==> src/rtl/multdiv_iter.sv <==
// multdiv_iter: iterative signed 32-bit shift-add multiply / restoring divide, 32 cycles per op.
// Define MULTDIV_EXCEPTION_EN to build the overflow / divide-by-zero flag; otherwise data_exception is 0.
module multdiv_iter #(
  parameter int WIDTH = 32,
  parameter int CNT_W = 5
) (
  input  logic             clk,
  input  logic             clr,
  input  logic             ctrl_MULT,
  input  logic             ctrl_DIV,
  input  logic [WIDTH-1:0] data_operandA,
  input  logic [WIDTH-1:0] data_operandB,
  output logic [WIDTH-1:0] data_result,
  output logic             data_exception,
  output logic             data_resultRDY,
  output logic             busy
);
  typedef enum logic [1:0] {IDLE, MULT, DIV, DONE} state_t;
  state_t           state_q, state_d;
  logic [CNT_W-1:0] cnt_q, cnt_d;
  logic [WIDTH-1:0] hi_q, hi_d, lo_q, lo_d, b_q, b_d, res_q, res_d;
  logic             sign_q, sign_d;
  logic [WIDTH-1:0] mag_a, mag_b, diff, step_hi, step_lo, sres, fin;
  logic [WIDTH:0]   sum, sh;
  logic             ge, is_div, last, start;
  // hi:lo is the running product for multiply and remainder:dividend-shift for divide
  always_comb begin
    mag_a   = data_operandA[WIDTH-1] ? -data_operandA : data_operandA;
    mag_b   = data_operandB[WIDTH-1] ? -data_operandB : data_operandB;
    is_div  = state_q == DIV;
    sum     = {1'b0, hi_q} + {1'b0, lo_q[0] ? b_q : {WIDTH{1'b0}}};
    sh      = {hi_q, lo_q[WIDTH-1]};
    ge      = sh >= {1'b0, b_q};
    diff    = sh[WIDTH-1:0] - b_q;
    step_hi = is_div ? (ge ? diff : sh[WIDTH-1:0]) : sum[WIDTH:1];
    step_lo = is_div ? {lo_q[WIDTH-2:0], ge} : {sum[0], lo_q[WIDTH-1:1]};
    sres    = sign_q ? -step_lo : step_lo;
    fin     = (is_div && b_q == '0) ? '0 : sres;
    last    = cnt_q == '1;
    start   = (state_q == IDLE || state_q == DONE) && (ctrl_MULT || ctrl_DIV);
  end
  always_comb begin
    state_d = state_q;
    cnt_d   = cnt_q;
    hi_d    = hi_q;
    lo_d    = lo_q;
    b_d     = b_q;
    sign_d  = sign_q;
    res_d   = res_q;
    if (start) begin
      state_d = ctrl_MULT ? MULT : DIV;
      cnt_d   = '0;
      hi_d    = '0;
      lo_d    = mag_a;
      b_d     = mag_b;
      sign_d  = data_operandA[WIDTH-1] ^ data_operandB[WIDTH-1];
    end else if (busy) begin
      cnt_d   = cnt_q + 1'b1;
      hi_d    = step_hi;
      lo_d    = step_lo;
      state_d = last ? DONE : state_q;
      res_d   = last ? fin : res_q;
    end else if (state_q == DONE) begin
      state_d = IDLE;
    end
  end
  always_ff @(posedge clk) begin
    if (clr) begin
      state_q <= IDLE;
      cnt_q   <= '0;
      hi_q    <= '0;
      lo_q    <= '0;
      b_q     <= '0;
      sign_q  <= 1'b0;
      res_q   <= '0;
    end else begin
      state_q <= state_d;
      cnt_q   <= cnt_d;
      hi_q    <= hi_d;
      lo_q    <= lo_d;
      b_q     <= b_d;
      sign_q  <= sign_d;
      res_q   <= res_d;
    end
  end
  assign data_result    = res_q;
  assign data_resultRDY = state_q == DONE;
  assign busy           = state_q == MULT || state_q == DIV;
`ifdef MULTDIV_EXCEPTION_EN
  logic exc_q, exc_d, ovf;
  // signed range is [-2^(W-1), 2^(W-1)-1]; the negative side admits one extra magnitude
  assign ovf = is_div ? (b_q == '0 || (!sign_q && step_lo[WIDTH-1]))
                      : (|step_hi || (step_lo[WIDTH-1] && (!sign_q || |step_lo[WIDTH-2:0])));
  assign exc_d = (busy && last) ? ovf : exc_q;
  always_ff @(posedge clk) begin
    if (clr) exc_q <= 1'b0;
    else exc_q <= exc_d;
  end
  assign data_exception = exc_q;
`else
  assign data_exception = 1'b0;
`endif
endmodule

==> config.mk <==
export PLATFORM = ihp-sg13g2
export DESIGN_NAME = multdiv_iter
export DESIGN_NICKNAME = d
export VERILOG_FILES = /design/src/rtl/multdiv_iter.sv
export SDC_FILE = /design/constraint.sdc
export NUM_CORES = 1
export LEC_CHECK = 0
export BUFFER_PORTS_ARGS = -buffer_cell sg13g2_buf_2
export CORE_MARGIN = 20
export CORE_UTILIZATION = 55
export CTS_CLUSTER_DIAMETER = 50
export DETAILED_ROUTE_END_ITERATION = 10
export PLACE_DENSITY = 0.78
export SKIP_CTS_REPAIR_TIMING = 1
export SYNTH_ARGS = -nofsm -noshare
export SYNTH_HDL_FRONTEND = slang
export SYNTH_SLANG_ARGS = --single-unit
==> constraint.sdc <==
create_clock -name clk -period 7.7 [get_ports clk]
set_input_delay 1.155 -clock clk [delete_from_list [all_inputs] [get_ports clk]]
set_output_delay 1.155 -clock clk [all_outputs]
set_load 0.005 [all_outputs]
== Yosys cells after proc, flatten, opt, wreduce, memory -nomap -nowiden ==
Cells that the tools add are included.

* Register bits after elaboration: 136
* Bits in latches: 0
* RAM bits: 0
* ROM bits: 0
* Output and inout port bits: 35
* Logic and storage cells: 48
* Memories: 0

* Add/subtract/negate cells: 6
* Multipliers: 0
* Div/mod/pow operators: 0
* Order comparisons: 1
* Equal/unequal tests: 5
* Shift operators: 0
* Mux-type cells: 15
* Bitwise logic cells: 2
* Reductions and logical operators: 12

{| class="wikitable"
|+ Operator list
! cell !! number
|-
| 32-bit 2-to-1 mux || 10
|-
| 32-bit negation || 3
|-
| 32-bit by 32-bit adder with 33-bit output || 1
|-
| 33-bit by 32-bit greater-or-equal comparator with 1-bit output || 1
|-
| 32-bit zero test || 1
|-
| 32-bit subtractor || 1
|-
| 2-bit 2-to-1 mux || 5
|-
| 5-bit by 1-bit adder with 5-bit output (second input constant) || 1
|-
| 5-bit == test (second input constant) || 1
|-
| 2-bit == test (second input constant) || 2
|-
| 1-bit logical OR || 3
|-
| 3-bit by 1-bit != test with 1-bit output (second input constant) || 1
|-
| 3-bit AND reduction || 1
|-
| 3-bit nonzero test || 1
|-
| 2-bit by 1-bit == test with 1-bit output (second input constant) || 1
|-
| 1-bit logical AND || 2
|-
| 2-bit zero test || 1
|-
| 2-bit AND reduction || 1
|-
| 2-bit nonzero test || 1
|-
| 2-bit OR reduction || 1
|-
| 1-bit inverter || 1
|-
| 1-bit bitwise XOR || 1
|}

== Longest topological paths before layout ==
Gate-level depths: netlist of run 1.

* Depth in word-level cells: 6
* Mapped depth: 22

== Least setup slack after synthesis of run 1 ==
No wires, ideal clock.

* Kind: input port to flip-flop
* Start point: in data_operandB[0]
* End point: reg b_q[30]
* Setup time: 0.128 ns
* Arrival: 3.077 ns
* Required time: 7.572 ns
* Setup slack: 4.495 ns
* Cell stages on the path: 17
* Buffers on the path: 5
* Cell sequence: buf_2 -> or4_1 -> buf_2 -> nor4_2 -> nand4_1 -> nor4_2 -> nand3b_1 -> buf_2 -> nand2b_1 -> or3_1 -> or2_1 -> buf_2 -> or3_1 -> buf_2 -> o21ai_1 -> xnor2_1 -> a21oi_1

* Longest elaborated chain between the ends: 2

{| class="wikitable"
|+ Ends and longest elaborated chain
! what !! line !! source
|-
| start: declaration || 12 || <nowiki>input logic [WIDTH-1:0] data_operandB,</nowiki>
|-
| 32-bit negation || 29 || <nowiki>mag_b = data_operandB[WIDTH-1] ? -data_operandB : data_operandB;</nowiki>
|-
| 32-bit 2-to-1 mux || 29 ||
|-
| end signal: assignment || 73 || <nowiki>b_q <= '0;</nowiki>
|-
| end signal: assignment || 81 || <nowiki>b_q <= b_d;</nowiki>
|-
| end: declaration || 21 || <nowiki>logic [WIDTH-1:0] hi_q, hi_d, lo_q, lo_d, b_q, b_d, res_q, res_d;</nowiki>
|}

Every way passes these cells.
A chain may end at the register's enable or synchronous reset.

== Worst setup path after layout of run 1 ==
* Start point: reg b_q[0]
* End point: reg res_q[12] (netlist: data_result[12])

* Longest elaborated chain between the ends: 5

{| class="wikitable"
|+ Ends and longest elaborated chain
! what !! line !! source
|-
| 33-bit by 32-bit greater-or-equal comparator with 1-bit output || 33 || <nowiki>ge = sh >= {1'b0, b_q};</nowiki>
|-
| 32-bit 2-to-1 mux || 36 || <nowiki>step_lo = is_div ? {lo_q[WIDTH-2:0], ge} : {sum[0], lo_q[WIDTH-1:1]};</nowiki>
|-
| 32-bit negation || 37 || <nowiki>sres = sign_q ? -step_lo : step_lo;</nowiki>
|-
| 32-bit 2-to-1 mux || 37 ||
|-
| 32-bit 2-to-1 mux * || 38 || <nowiki>fin = (is_div && b_q == '0) ? '0 : sres;</nowiki>
|-
| end signal: assignment || 83 || <nowiki>res_q <= res_d;</nowiki>
|-
| end: declaration || 21 ||
|}

Mark *: on every way between the ends. The rest lies on a longest branch, timed or not.

==> flow_results.org, run 1 <==
** STA
- Measured against its own limit, the worst slew margin works out to 0.772.
- Setup repair after global routing missed its margin :: false
- Final Hold Viols :: 0
- Crit path time final :: 3500 ps
- The clock arrives with 11.2 ps of skew.
- Max Fclk :: 286 MHz
- Worst-margin pin slew :: 571 ps
- The number of max-fanout violations in the final report came to 1.
- Final setup fails :: 0
- Setup total negative slack :: 0 ps
- Max Slew Vio Count :: 0
- In the finished design, the share of the clock period the worst path needs comes to 0.455.

** Finish
- The sequential cells in the finished layout cover a total of 6660 um2.
- Of the cells placed in the final design, the portion with a size suffix greater than 1 is 0.0702.
- Antenna diodes :: 0
- Fillers :: 2,522
- The multi-input combinational cells in the finished layout cover a total of 16,600 um2.
- Signed area change from the synthesized netlist to the final layout :: 9.04%
- At the end of the flow, the number of nets in the layout was 2,442.
- Non-filler instance count after layout :: 2,380
- Utilization of the core after routing :: 0.618

** Clocking
- TritonCTS built the clock tree.
- Htree depth :: 5
- No sink is reached through more buffers than the 3 on the longest clock path.
- Buffer type at the clock tree root :: buf_8
- Clock Sinks :: 136
- In this run, CTS created clock tree buffers numbering 49.
- CTS clock-pin slew for the worst setup and hold paths :: 30 ps
- Worst-Skew Late Latency :: 370 ps

** Yosys
- Area fraction of the dominant cell type after synthesis :: 0.255
- Mean area per synthesized cell :: 12.0 um2
- The synthesized design spends more area on one cell type than any other, namely dfrbpq_1.
- Ranked by total cell area, the synthesized netlist is headed by dfrbpq_1, o21ai_1, nor2_1, nand2_1, xnor2_1.
- For this run, the register share of the synthesized area comes to 0.255.
- Cell area after technology mapping :: 26,200 um2
- Flip-flop cell with the highest count after synthesis :: dfrbpq_1
- Unique cell type count in the Yosys netlist :: 38
- For this run, the number of Yosys warnings is 1.
- Synthesis produced 2,182 cells.
- Synthesis inferred 136 register bits.

** Floorplanning
- Across the placement rows, the number of tap cells is 0.
- Chip Width :: 258 um
- Full die area :: 66,600 um2
- Number of ports placed on the die boundary :: 103
- Die height :: 258 um
- The core region is 46,100 um2.
- The floorplan has 56 rows.
- Initial Utilization :: 0.567

** Setup path
- Arrival @ worst endpoint :: 3740 ps
- The number of buffers and inverters on the critical path is 1.
- STA puts the critical path data required time at 7940 ps.
- On the worst path, the slowest cell contributes a delay of 350 ps.
- The critical path is of the reg -> reg type.
- Critical Path Sink Type :: register
- Critical Path Fanout Max :: 8
- Broken down by cell family, the worst path's largest delay share belongs to compound AO/OA/AOI/OAI gates.
- Critical path's slowest cell :: o21ai_1
- Crit path top cell by count :: a221oi_1
- STA classifies the critical path startpoint as a register.
- Worst-path cell chain :: nor2b_2 > a221oi_1 > o21ai_1 > a221oi_1 > or2_1 > a221oi_1 > a21oi_2 > o21ai_1 > nand4_1 > buf_1 > nor3_1 > mux2_1 > a21oi_1

** Placed design
- Routability-driven placement finished with a final weighted congestion of 0.546.
- Summed over all nets, the half-perimeter wirelength after detailed placement is 49,600 um.
- Counting tap cells, the placed design contains a total of 2,323 instances.
- Buffers placed on the I/O ports in this run total 101.

** Power and ir drop
- Power per Cell Area :: 90.9 nW/um2
- Total leakage power :: 1230 nW
- IR analysis of the VDD net gives a maximum drop of 2.93 mV.

** Routing
- In this run the remaining antenna-violating nets after routing total 0.
- Metal4 WL :: 4420 um
- Wire length on Metal3 :: 28,100 um
- In the routed design, unresolved DRC markers number 0.
- The first routing iteration left 1,140 violations.
- First-pass iteration count of the detailed router :: 5
- Uppermost routed layer :: Metal5
- After detailed routing, the total wire length is 62,900 um.
- Average detailed-routed wire length per instance :: 26.4 um
- For this block, the via count after detailed routing is 15,700.
- Metal2 Routed Length :: 30,200 um
- After detailed routing, the number of vias per cell comes to 6.61.

** Flow run
- Max-cap violation count :: 0

** Global routing
- Largest net degree at the start of global routing :: 17
- Global routing finished with a remaining overflow of 0.
- Global router's overall resource usage :: 0.124
- Global-route wire length before repair :: 98,600 um
- Number of antenna violations at the first check in global routing :: 0
- The via count of the first global-routing pass is 15,000.

** Min path
- Worst min-delay path category :: reg -> reg

** Outcome
- The flow ran to the end, but the final reports show violations.
- The final reports fail on max-fanout violations.
==> area by class of cell <==
cell class / count / share of cell area
Clock inverter: 8 / 0.00153
Timing Repair Buffer: 294 / 0.0812
Multi-Input combinational cell: 1680 / 0.581
Tie cell: 137 / 0.0349
Clock buffer: 49 / 0.0527
Inverter: 76 / 0.0146
Sequential cell: 136 / 0.234
==> per-layer routing <==
layer | vias to the layer above | global-route usage
Metal1 | 7724 | -
Metal2 | 7230 | 0.305
Metal3 | 763 | 0.198
Metal4 | 9 | 0.00366
Metal5 | - | 0
==> power by group <==
part	switching (W)	internal, W
clock	0.000284	0.000619
sequential	0.0000451	0.00102
combinational	0.000395	0.000228
total	0.000724	0.00187
==> cell usage after synthesis (all sizes together), types with 40 or more instances <==
master	instances
buf	288
nor2	251
nand2	242
o21ai	214
a21oi	176
dfrbpq	136
xnor2	114
nand3	84
nor3	84
inv	76
nand2b	61
xor2	57
a221oi	53
nand4	47
a22oi	40
==> cells in the final DEF, fill, tap and decap left out, types with 29 or more instances in the layout <==
cell / count
and2_1: 30
o21ai_1: 214
buf_1: 193
a21oi_1: 174
dfrbpq_1: 136
a221oi_1: 53
mux2_1: 35
xor2_1: 57
nor2_1: 250
a22oi_1: 40
nor4_1: 30
nand4_1: 47
nand2_1: 242
tiehi: 136
inv_1: 82
xnor2_1: 114
buf_8: 33
nor3_1: 81
buf_2: 101
nand2b_1: 59
nand3_1: 84
or2_1: 29
nor2b_1: 37
==> worst paths after layout <==
kind	start	to	slack [ps]	cells past startpoint
max reg2reg	b_q[0]	data_result[12]	4200	13
min reg2reg	data_result[19]	data_result[19]	280	2
max	b_q[0]	data_result[12]	4200	13
min	data_result[19]	data_result[19]	280	2
==> registers in the layout, indices dropped and copies added, names as in the netlist <==
name,cells
b_q,32
data_result,32
hi_q,32
lo_q,32
cnt_q,5
state_q,2
sign_q,1
==> worst min-delay path, cell delays in order (launching register included) <==
cell,delay [ps]
dfrbpq_1,170
nand2_1,30
o21ai_1,40
==> kinds of logic (layout without fill, tap and decap cells) <==
logic type,count (synthesis),count (layout),synth area share
other cells,2,137,0.000555
mux,35,35,0.0243
xor+xnor,171,171,0.0949
buf+inv,364,427,0.111
compound gates,505,505,0.192
flops,136,136,0.255
simple gates,969,969,0.323
==> stage by stage <==
stage | setup slack (ps) | hold slack, ps | power (W) | cell area (um2)
6_report | 4200 | 280 | 0.00259 | 28500
5_1_grt | 3920 | 303 | 0.00270 | 28500
4_1_cts | 4320 | 283 | 0.00258 | 28500
3_5_place_dp | 4170 | 276 | 0.00168 | 27000
3_3_place_gp | 4230 | 273 | 0.00166 | 27000
2_1_floorplan | 4490 | 270 | 0.00155 | 27100
Note: power is estimated with default switching activity, not from simulation.
==> run 2, diff against run 1 <==
--- a/config.mk
+++ b/config.mk
@@ -10,7 +10,7 @@
 export CORE_UTILIZATION = 55
 export CTS_CLUSTER_DIAMETER = 50
 export DETAILED_ROUTE_END_ITERATION = 10
-export PLACE_DENSITY = 0.78
+export PLACE_DENSITY = 0.81
 export SKIP_CTS_REPAIR_TIMING = 1
 export SYNTH_ARGS = -nofsm -noshare
 export SYNTH_HDL_FRONTEND = slang
==> constraint.sdc (replaced) <==
create_clock -name clk -period 3.2 [get_ports clk]
set_input_delay 0.48 -clock clk [delete_from_list [all_inputs] [get_ports clk]]
set_output_delay 0.48 -clock clk [all_outputs]
set_load 0.005 [all_outputs]
==> flow_results.org, run 2 (synthesized netlist as in run 1, its figures left out) <==
** Floorplanning
- Full die area :: 66,600 um2
- Standard-cell row count :: 56
- Die height :: 258 um
- After floorplanning, the core was sized to cover 46,100 um2.
- 103 I/O pins were placed.
- Across the placement rows, the number of tap cells is 0.
- Measured along the x axis, the die boundary spans 258 um.
- Initial Utilization :: 0.567

** Power and ir drop
- IR Drop Worst-Case VDD :: 3.88 mV
- Power per Cell Area :: 219 nW/um2
- Total leakage power :: 1240 nW

** Global routing
- Global router's overall resource usage :: 0.123
- The initial antenna violation count came to 0.
- Via count of the first global-routing pass :: 14,800
- Summed over all layers, the global routing overflow is 0.
- Largest net degree at the start of global routing :: 17
- The first global-routing pass estimated 98,200 um of wire.

** Finish
- Leaving out fill and tap cells, the most frequent cell in the layout is nor2_1.
- Combined area of the multi-input logic cells :: 16,600 um2
- Utilization of the core after routing :: 0.620
- Registers take 6660 um2.
- After the last flow step, the layout net total stands at 2,453.
- Signed area change from the synthesized netlist to the final layout :: 9.38%
- Antenna diodes :: 0
- The count of cells in the finished layout, fillers not included, comes to 2,391.
- Top library cells by usage in the layout, fill and taps aside :: nor2_1, nand2_1, o21ai_1, buf_1, a21oi_1
- In the final layout, the share of cells above drive strength 1 is 0.0707.
- The filler cells instantiated in the layout total 2,482.

** Routing
- Residual DRC :: 0
- Summed over all layers, the routed wires come to 63,000 um.
- Average detailed-routed wire length per instance :: 26.4 um
- Total via count after detailed routing :: 15,900
- After detailed routing, the number of vias per cell comes to 6.64.
- First-pass iteration count of the detailed router :: 5
- Iter 0 DRT Violations :: 1,369
- Antenna Nets Post-Route :: 0

** Setup path
- For the worst setup path, the data arrival time is 3130 ps.
- Data on the critical path is required at its endpoint by 3430 ps.
- The cell that appears most often on the critical path is buf_1.
- STA classifies the critical path endpoint as a register.
- Maximum single-stage delay on the critical path :: 320 ps
- The critical path in this run is classified as reg -> reg.
- Walking the worst path, the cells encountered are nand2b_1 > nand4_1 > nor4_1 > a221oi_1 > nand3_1 > a221oi_1 > a21oi_2 > buf_1 > buf_1 > buf_1 > nand4_1 > nand3b_1 > nor4_1 > nand3b_1 > o21ai_1.
- The kind of cell with the highest combined delay along the critical path is simple AND/OR/NAND/NOR gates.
- Worst setup SP type :: register
- Along the worst path, the maximum fanout reaches 8.
- The slowest stage of the critical path belongs to the cell nor4_1.
- The number of buffers and inverters on the critical path is 3.

** Flow run
- The tool flagged a number of max-cap violations equal to 0.

** Clocking
- CTS clock-pin slew for the worst setup and hold paths :: 30 ps
- No sink is reached through more buffers than the 3 on the longest clock path.
- Worst-Skew Late Latency :: 380 ps
- TritonCTS built the clock tree.
- Buffer type at the clock tree root :: buf_8
- The H-tree generated during clock tree synthesis spans 5 levels.
- Clock Sinks :: 136
- CTS buffer count :: 49

** Min path
- Worst min-delay path category :: in -> reg

** STA
- Tightest slew margin relative to the limit :: 0.801
- Final setup fails :: 0
- The max-slew violation count came to 0.
- Period Utilization, post-route :: 0.905
- Worst-margin pin slew :: 499 ps
- The final hold violation count is 0.
- Adding up every negative setup slack in the final design gives 0 ps.
- Setup repair after global routing left no endpoint under its margin.
- Max Fclk :: 345 MHz
- Largest clock skew in the final design :: 18.8 ps
- Max-fanout violation count :: 1
- Crit path time final :: 2900 ps

** Placed design
- Half-perimeter wire length after detailed placement :: 49,500 um
- Buffers placed on the I/O ports in this run total 101.
- Final weighted congestion in routability-driven placement :: 0.540
- Placed cell count :: 2,334

** Outcome
- The run finished, with violations left.
- Violated checks :: max-fanout violations
==> run 2: cell types whose count changed in the layout (fill, tap and decap cells not counted) <==
cell | previous run | this run
buf_4 | 0 | 1
buf_2 | 101 | 102
buf_1 | 193 | 202
==> run 2: final cells by class <==
cell class,count,share of cell area
flip-flops and latches,136,0.233
multi-input cells,1680,0.580
tie cells,137,0.0347
repair buffers,305,0.0841
clock inverters,8,0.00152
clock buffers,49,0.0526
inverters,76,0.0146
==> run 2: worst paths after layout <==
path | cells after the start | slack (ps) | end | startpoint
hold reg to reg | 2 | 280 | data_result[16] | data_result[16]
setup reg to reg | 15 | 300 | hi_q[21] | b_q[19]
hold / removal | 2 | 270 | lo_q[30] | clr
setup / recovery | 15 | 300 | hi_q[21] | b_q[19]
==> run 2: worst reg2reg max path: stages, from the launching register on <==
cell and delay [ps]:
dfrbpq_1 250, nand2b_1 170, nand4_1 190, nor4_1 320, a221oi_1 260, nand3_1 130, a221oi_1 140, a21oi_2 120
buf_1 210, buf_1 250, buf_1 220, nand4_1 170, nand3b_1 100, nor4_1 60, nand3b_1 110, o21ai_1 50
==> run 2: per-layer routing <==
layer	share of wire	routed length (um)	GRT usage
Metal2	0.48	30500	0.312
Metal3	0.43	27200	0.191
Metal4	0.082	5200	0.00347
Metal5	0.0017	107	0
==> run 2: metrics by stage <==
stage                     area, um2  setup slack, ps  power [W]  hold slack (ps)
after global routing          28600             83.3    0.00652              241
after global placement        27100              395    0.00400              274
after detailed placement      27100              269    0.00404              276
after floorplan               27100              670    0.00373              270
after CTS                     28600              438    0.00623              238
final                         28600              303    0.00627              270
==> run 2: power breakdown <==
part	internal (W)	total, W	switching, W
Clock	0.00149	0.00219	0.000698
Combinational	0.000556	0.00151	0.000955
Sequential	0.00246	0.00257	0.000111
Total	0.00450	0.00627	0.00176
==> run 3, diff against run 2 <==
--- a/config.mk
+++ b/config.mk
@@ -7,11 +7,13 @@
 export LEC_CHECK = 0
 export BUFFER_PORTS_ARGS = -buffer_cell sg13g2_buf_2
 export CORE_MARGIN = 20
-export CORE_UTILIZATION = 55
+export CORE_UTILIZATION = 50
 export CTS_CLUSTER_DIAMETER = 50
 export DETAILED_ROUTE_END_ITERATION = 10
-export PLACE_DENSITY = 0.81
+export GPL_TIMING_DRIVEN = 0
+export PLACE_DENSITY = 0.75
 export SKIP_CTS_REPAIR_TIMING = 1
+export SLEW_MARGIN = 25
 export SYNTH_ARGS = -nofsm -noshare
 export SYNTH_HDL_FRONTEND = slang
 export SYNTH_SLANG_ARGS = --single-unit
==> flow_results.org, run 3 (synthesized netlist as in run 1, its figures left out) <==
** STA
- The routed design could run at a clock period as short as 3150 ps.
- Clock skew on the completed layout was measured at 21.4 ps.
- Final setup fails :: 0
- Max Slew Vio Count :: 0
- Worst-margin pin slew :: 391 ps
- Timing would allow up to 318 MHz.
- Worst Hold Margin :: 283 ps
- Setup total negative slack :: 0 ps
- Period Utilization, post-route :: 0.983
- Max-fanout violation count :: 1
- Tightest slew margin relative to the limit :: 0.844
- The final hold violation count came to 0.

** Clocking
- Longest Clk Path Bufs :: 3
- Clock Sinks :: 136
- The clock tree synthesis step divided the H-tree into 5 levels.
- CTS buffer count :: 49
- Clock-pin slew was measured on the worst setup and hold paths at 30 ps.
- TritonCTS built the clock tree.
- Buffer type at the clock tree root :: buf_8
- Worst-Skew Late Latency :: 390 ps

** Routing
- Final routed wirelength across all metal layers :: 81,400 um
- Dividing the detail-routed wire length by the instance count gives 30.9 um.
- Iter 0 DRT Violations :: 1,592
- Across all layers, the routed design uses 17,500 vias.
- Detailed-route vias per instance :: 6.66
- The first detailed-routing pass ran for 7 iterations.
- After detailed routing, the number of remaining DRC violations is 0.
- Once detail routing completed, the nets flagged for antenna violations numbered 0.

** Setup path
- The kind of cell with the highest combined delay along the critical path is buffers and inverters.
- On the worst path, the slowest cell contributes a delay of 210 ps.
- Arrival @ worst endpoint :: 3350 ps
- Required time at the worst-slack endpoint :: 3400 ps
- Critical Path Fanout Max :: 8
- Critical Path Sink Type :: register
- The number of buffers and inverters on the critical path is 13.
- For this design, the slowest cell found on the critical path is buf_1.
- Worst setup SP type :: register
- Crit Path Category :: reg -> reg
- Walking the worst path, the cells encountered are buf_4 > buf_2 > buf_1 > buf_1 > buf_2 > buf_4 > buf_2 > buf_1 > buf_4 > buf_1 > buf_2 > buf_1 > buf_2 > nand3_1 > nand4_1 > mux2_1 > a221oi_1.

** Outcome
- Status :: complete, but fails checks
- Violated checks :: max-fanout violations

** Global routing
- For this run, global-route usage on Metal2 was measured as 0.328.
- The first global-routing pass estimated 120,000 um of wire.
- Global router's overall resource usage :: 0.145
- The via count of the first global-routing pass came to 16,300.
- Summed over all layers, the global routing overflow is 0.
- For this run, global-route usage on Metal3 was measured as 0.230.
- In the global route stage, Metal4 resource usage came out at 0.0228.
- Number of antenna violations at the first check in global routing :: 0
- Entering global routing, the biggest net connects 17 pins.
- Layer with the highest usage after global routing :: Metal2

** Power and ir drop
- Part of the power in combinational logic :: 0.294
- Power per Cell Area :: 215 nW/um2
- VDD sags by at most 4.02 mV.
- The design draws 0.00666 W.
- Cell internal pwr :: 0.00467 W
- Of the total power, the share spent switching nets is 0.299.
- Reg power frac :: 0.374
- Reported net switching power :: 0.00199 W
- Clock power share :: 0.332
- Total leakage power :: 1390 nW

** Finish
- Layout Nets :: 2,694
- Antenna diodes :: 0
- Top library cells by usage in the layout, fill and taps aside :: buf_1, nor2_1, nand2_1, o21ai_1, a21oi_1
- The library cell used most frequently in the layout, excluding fill and tap cells, is buf_1.
- Non-filler instance count after layout :: 2,632
- From synthesis to final layout, the design area changed by 18.2%.
- Utilization of the core after routing :: 0.607
- Proportion of layout cells with a drive suffix above 1 :: 0.103

** Min path
- Worst min-delay path category :: reg -> reg

** Floorplanning
- 103 I/O pins were placed.
- The initial utilization of the core area, before any placement, comes to 0.513.
- # Taps :: 0
- Measured along the x axis, the die boundary spans 269 um.
- The region available for standard cell placement spans 51,000 um2.
- Die height :: 269 um
- The floorplan has 59 rows.
- The die covers 72,200 um2.

** Placed design
- Buffers placed on the I/O ports in this run total 92.
- Half-perimeter wire length after detailed placement :: 65,200 um
- Placed cell count :: 2,555
- Routability-driven placement finished with a final weighted congestion of 0.563.

** Flow run
- Max-cap violation count :: 0
[run 3: worst paths after layout]
kind	startpoint	to	slack, ps	cells past startpoint
hold / removal	data_result[19]	data_result[19]	280	2
setup reg to reg	lo_q[0]	hi_q[23]	50	17
setup / recovery	lo_q[0]	hi_q[23]	50	17
hold reg to reg	data_result[19]	data_result[19]	280	2
[run 3: stage by stage]
stage	cell area [um2]	setup WS [ps]
2_1_floorplan	27100	670
3_3_place_gp	28000	-34.1
3_5_place_dp	29000	-428
4_1_cts	30600	-450
5_1_grt	30900	-31.4
6_report	30900	54.8
[run 3: per-layer routing]
layer | part of all wire | routed length, um
Metal5 | 0.019 | 1590
Metal3 | 0.44 | 35800
Metal2 | 0.42 | 34500
Metal4 | 0.12 | 9560
[run 3: power groups by stage]
stage,clock (W),combinational (W),sequential (W)
detailed placement,0,0.00183,0.00251
global route,0.00230,0.00210,0.00250
finish,0.00221,0.00196,0.00249
CTS,0.00221,0.00185,0.00249
floorplan,0,0.00124,0.00250
global placement,0,0.00169,0.00250
[run 3: area by class of cell]
class / count / area, um2
multi-input combinational: 1680 / 16600
fill: 2940 / 20000
sequential: 136 / 6660
clock inverter: 8 / 43.5
tie: 137 / 994
inverter: 76 / 421
timing repair buffer: 259 / 2180
buffer: 287 / 2470
clock buffer: 49 / 1500
[run 3: tightest hold or removal path: stages (launching register included)]
cell and delay, ps:
dfrbpq_1 170, nand2_1 40, o21ai_1 40
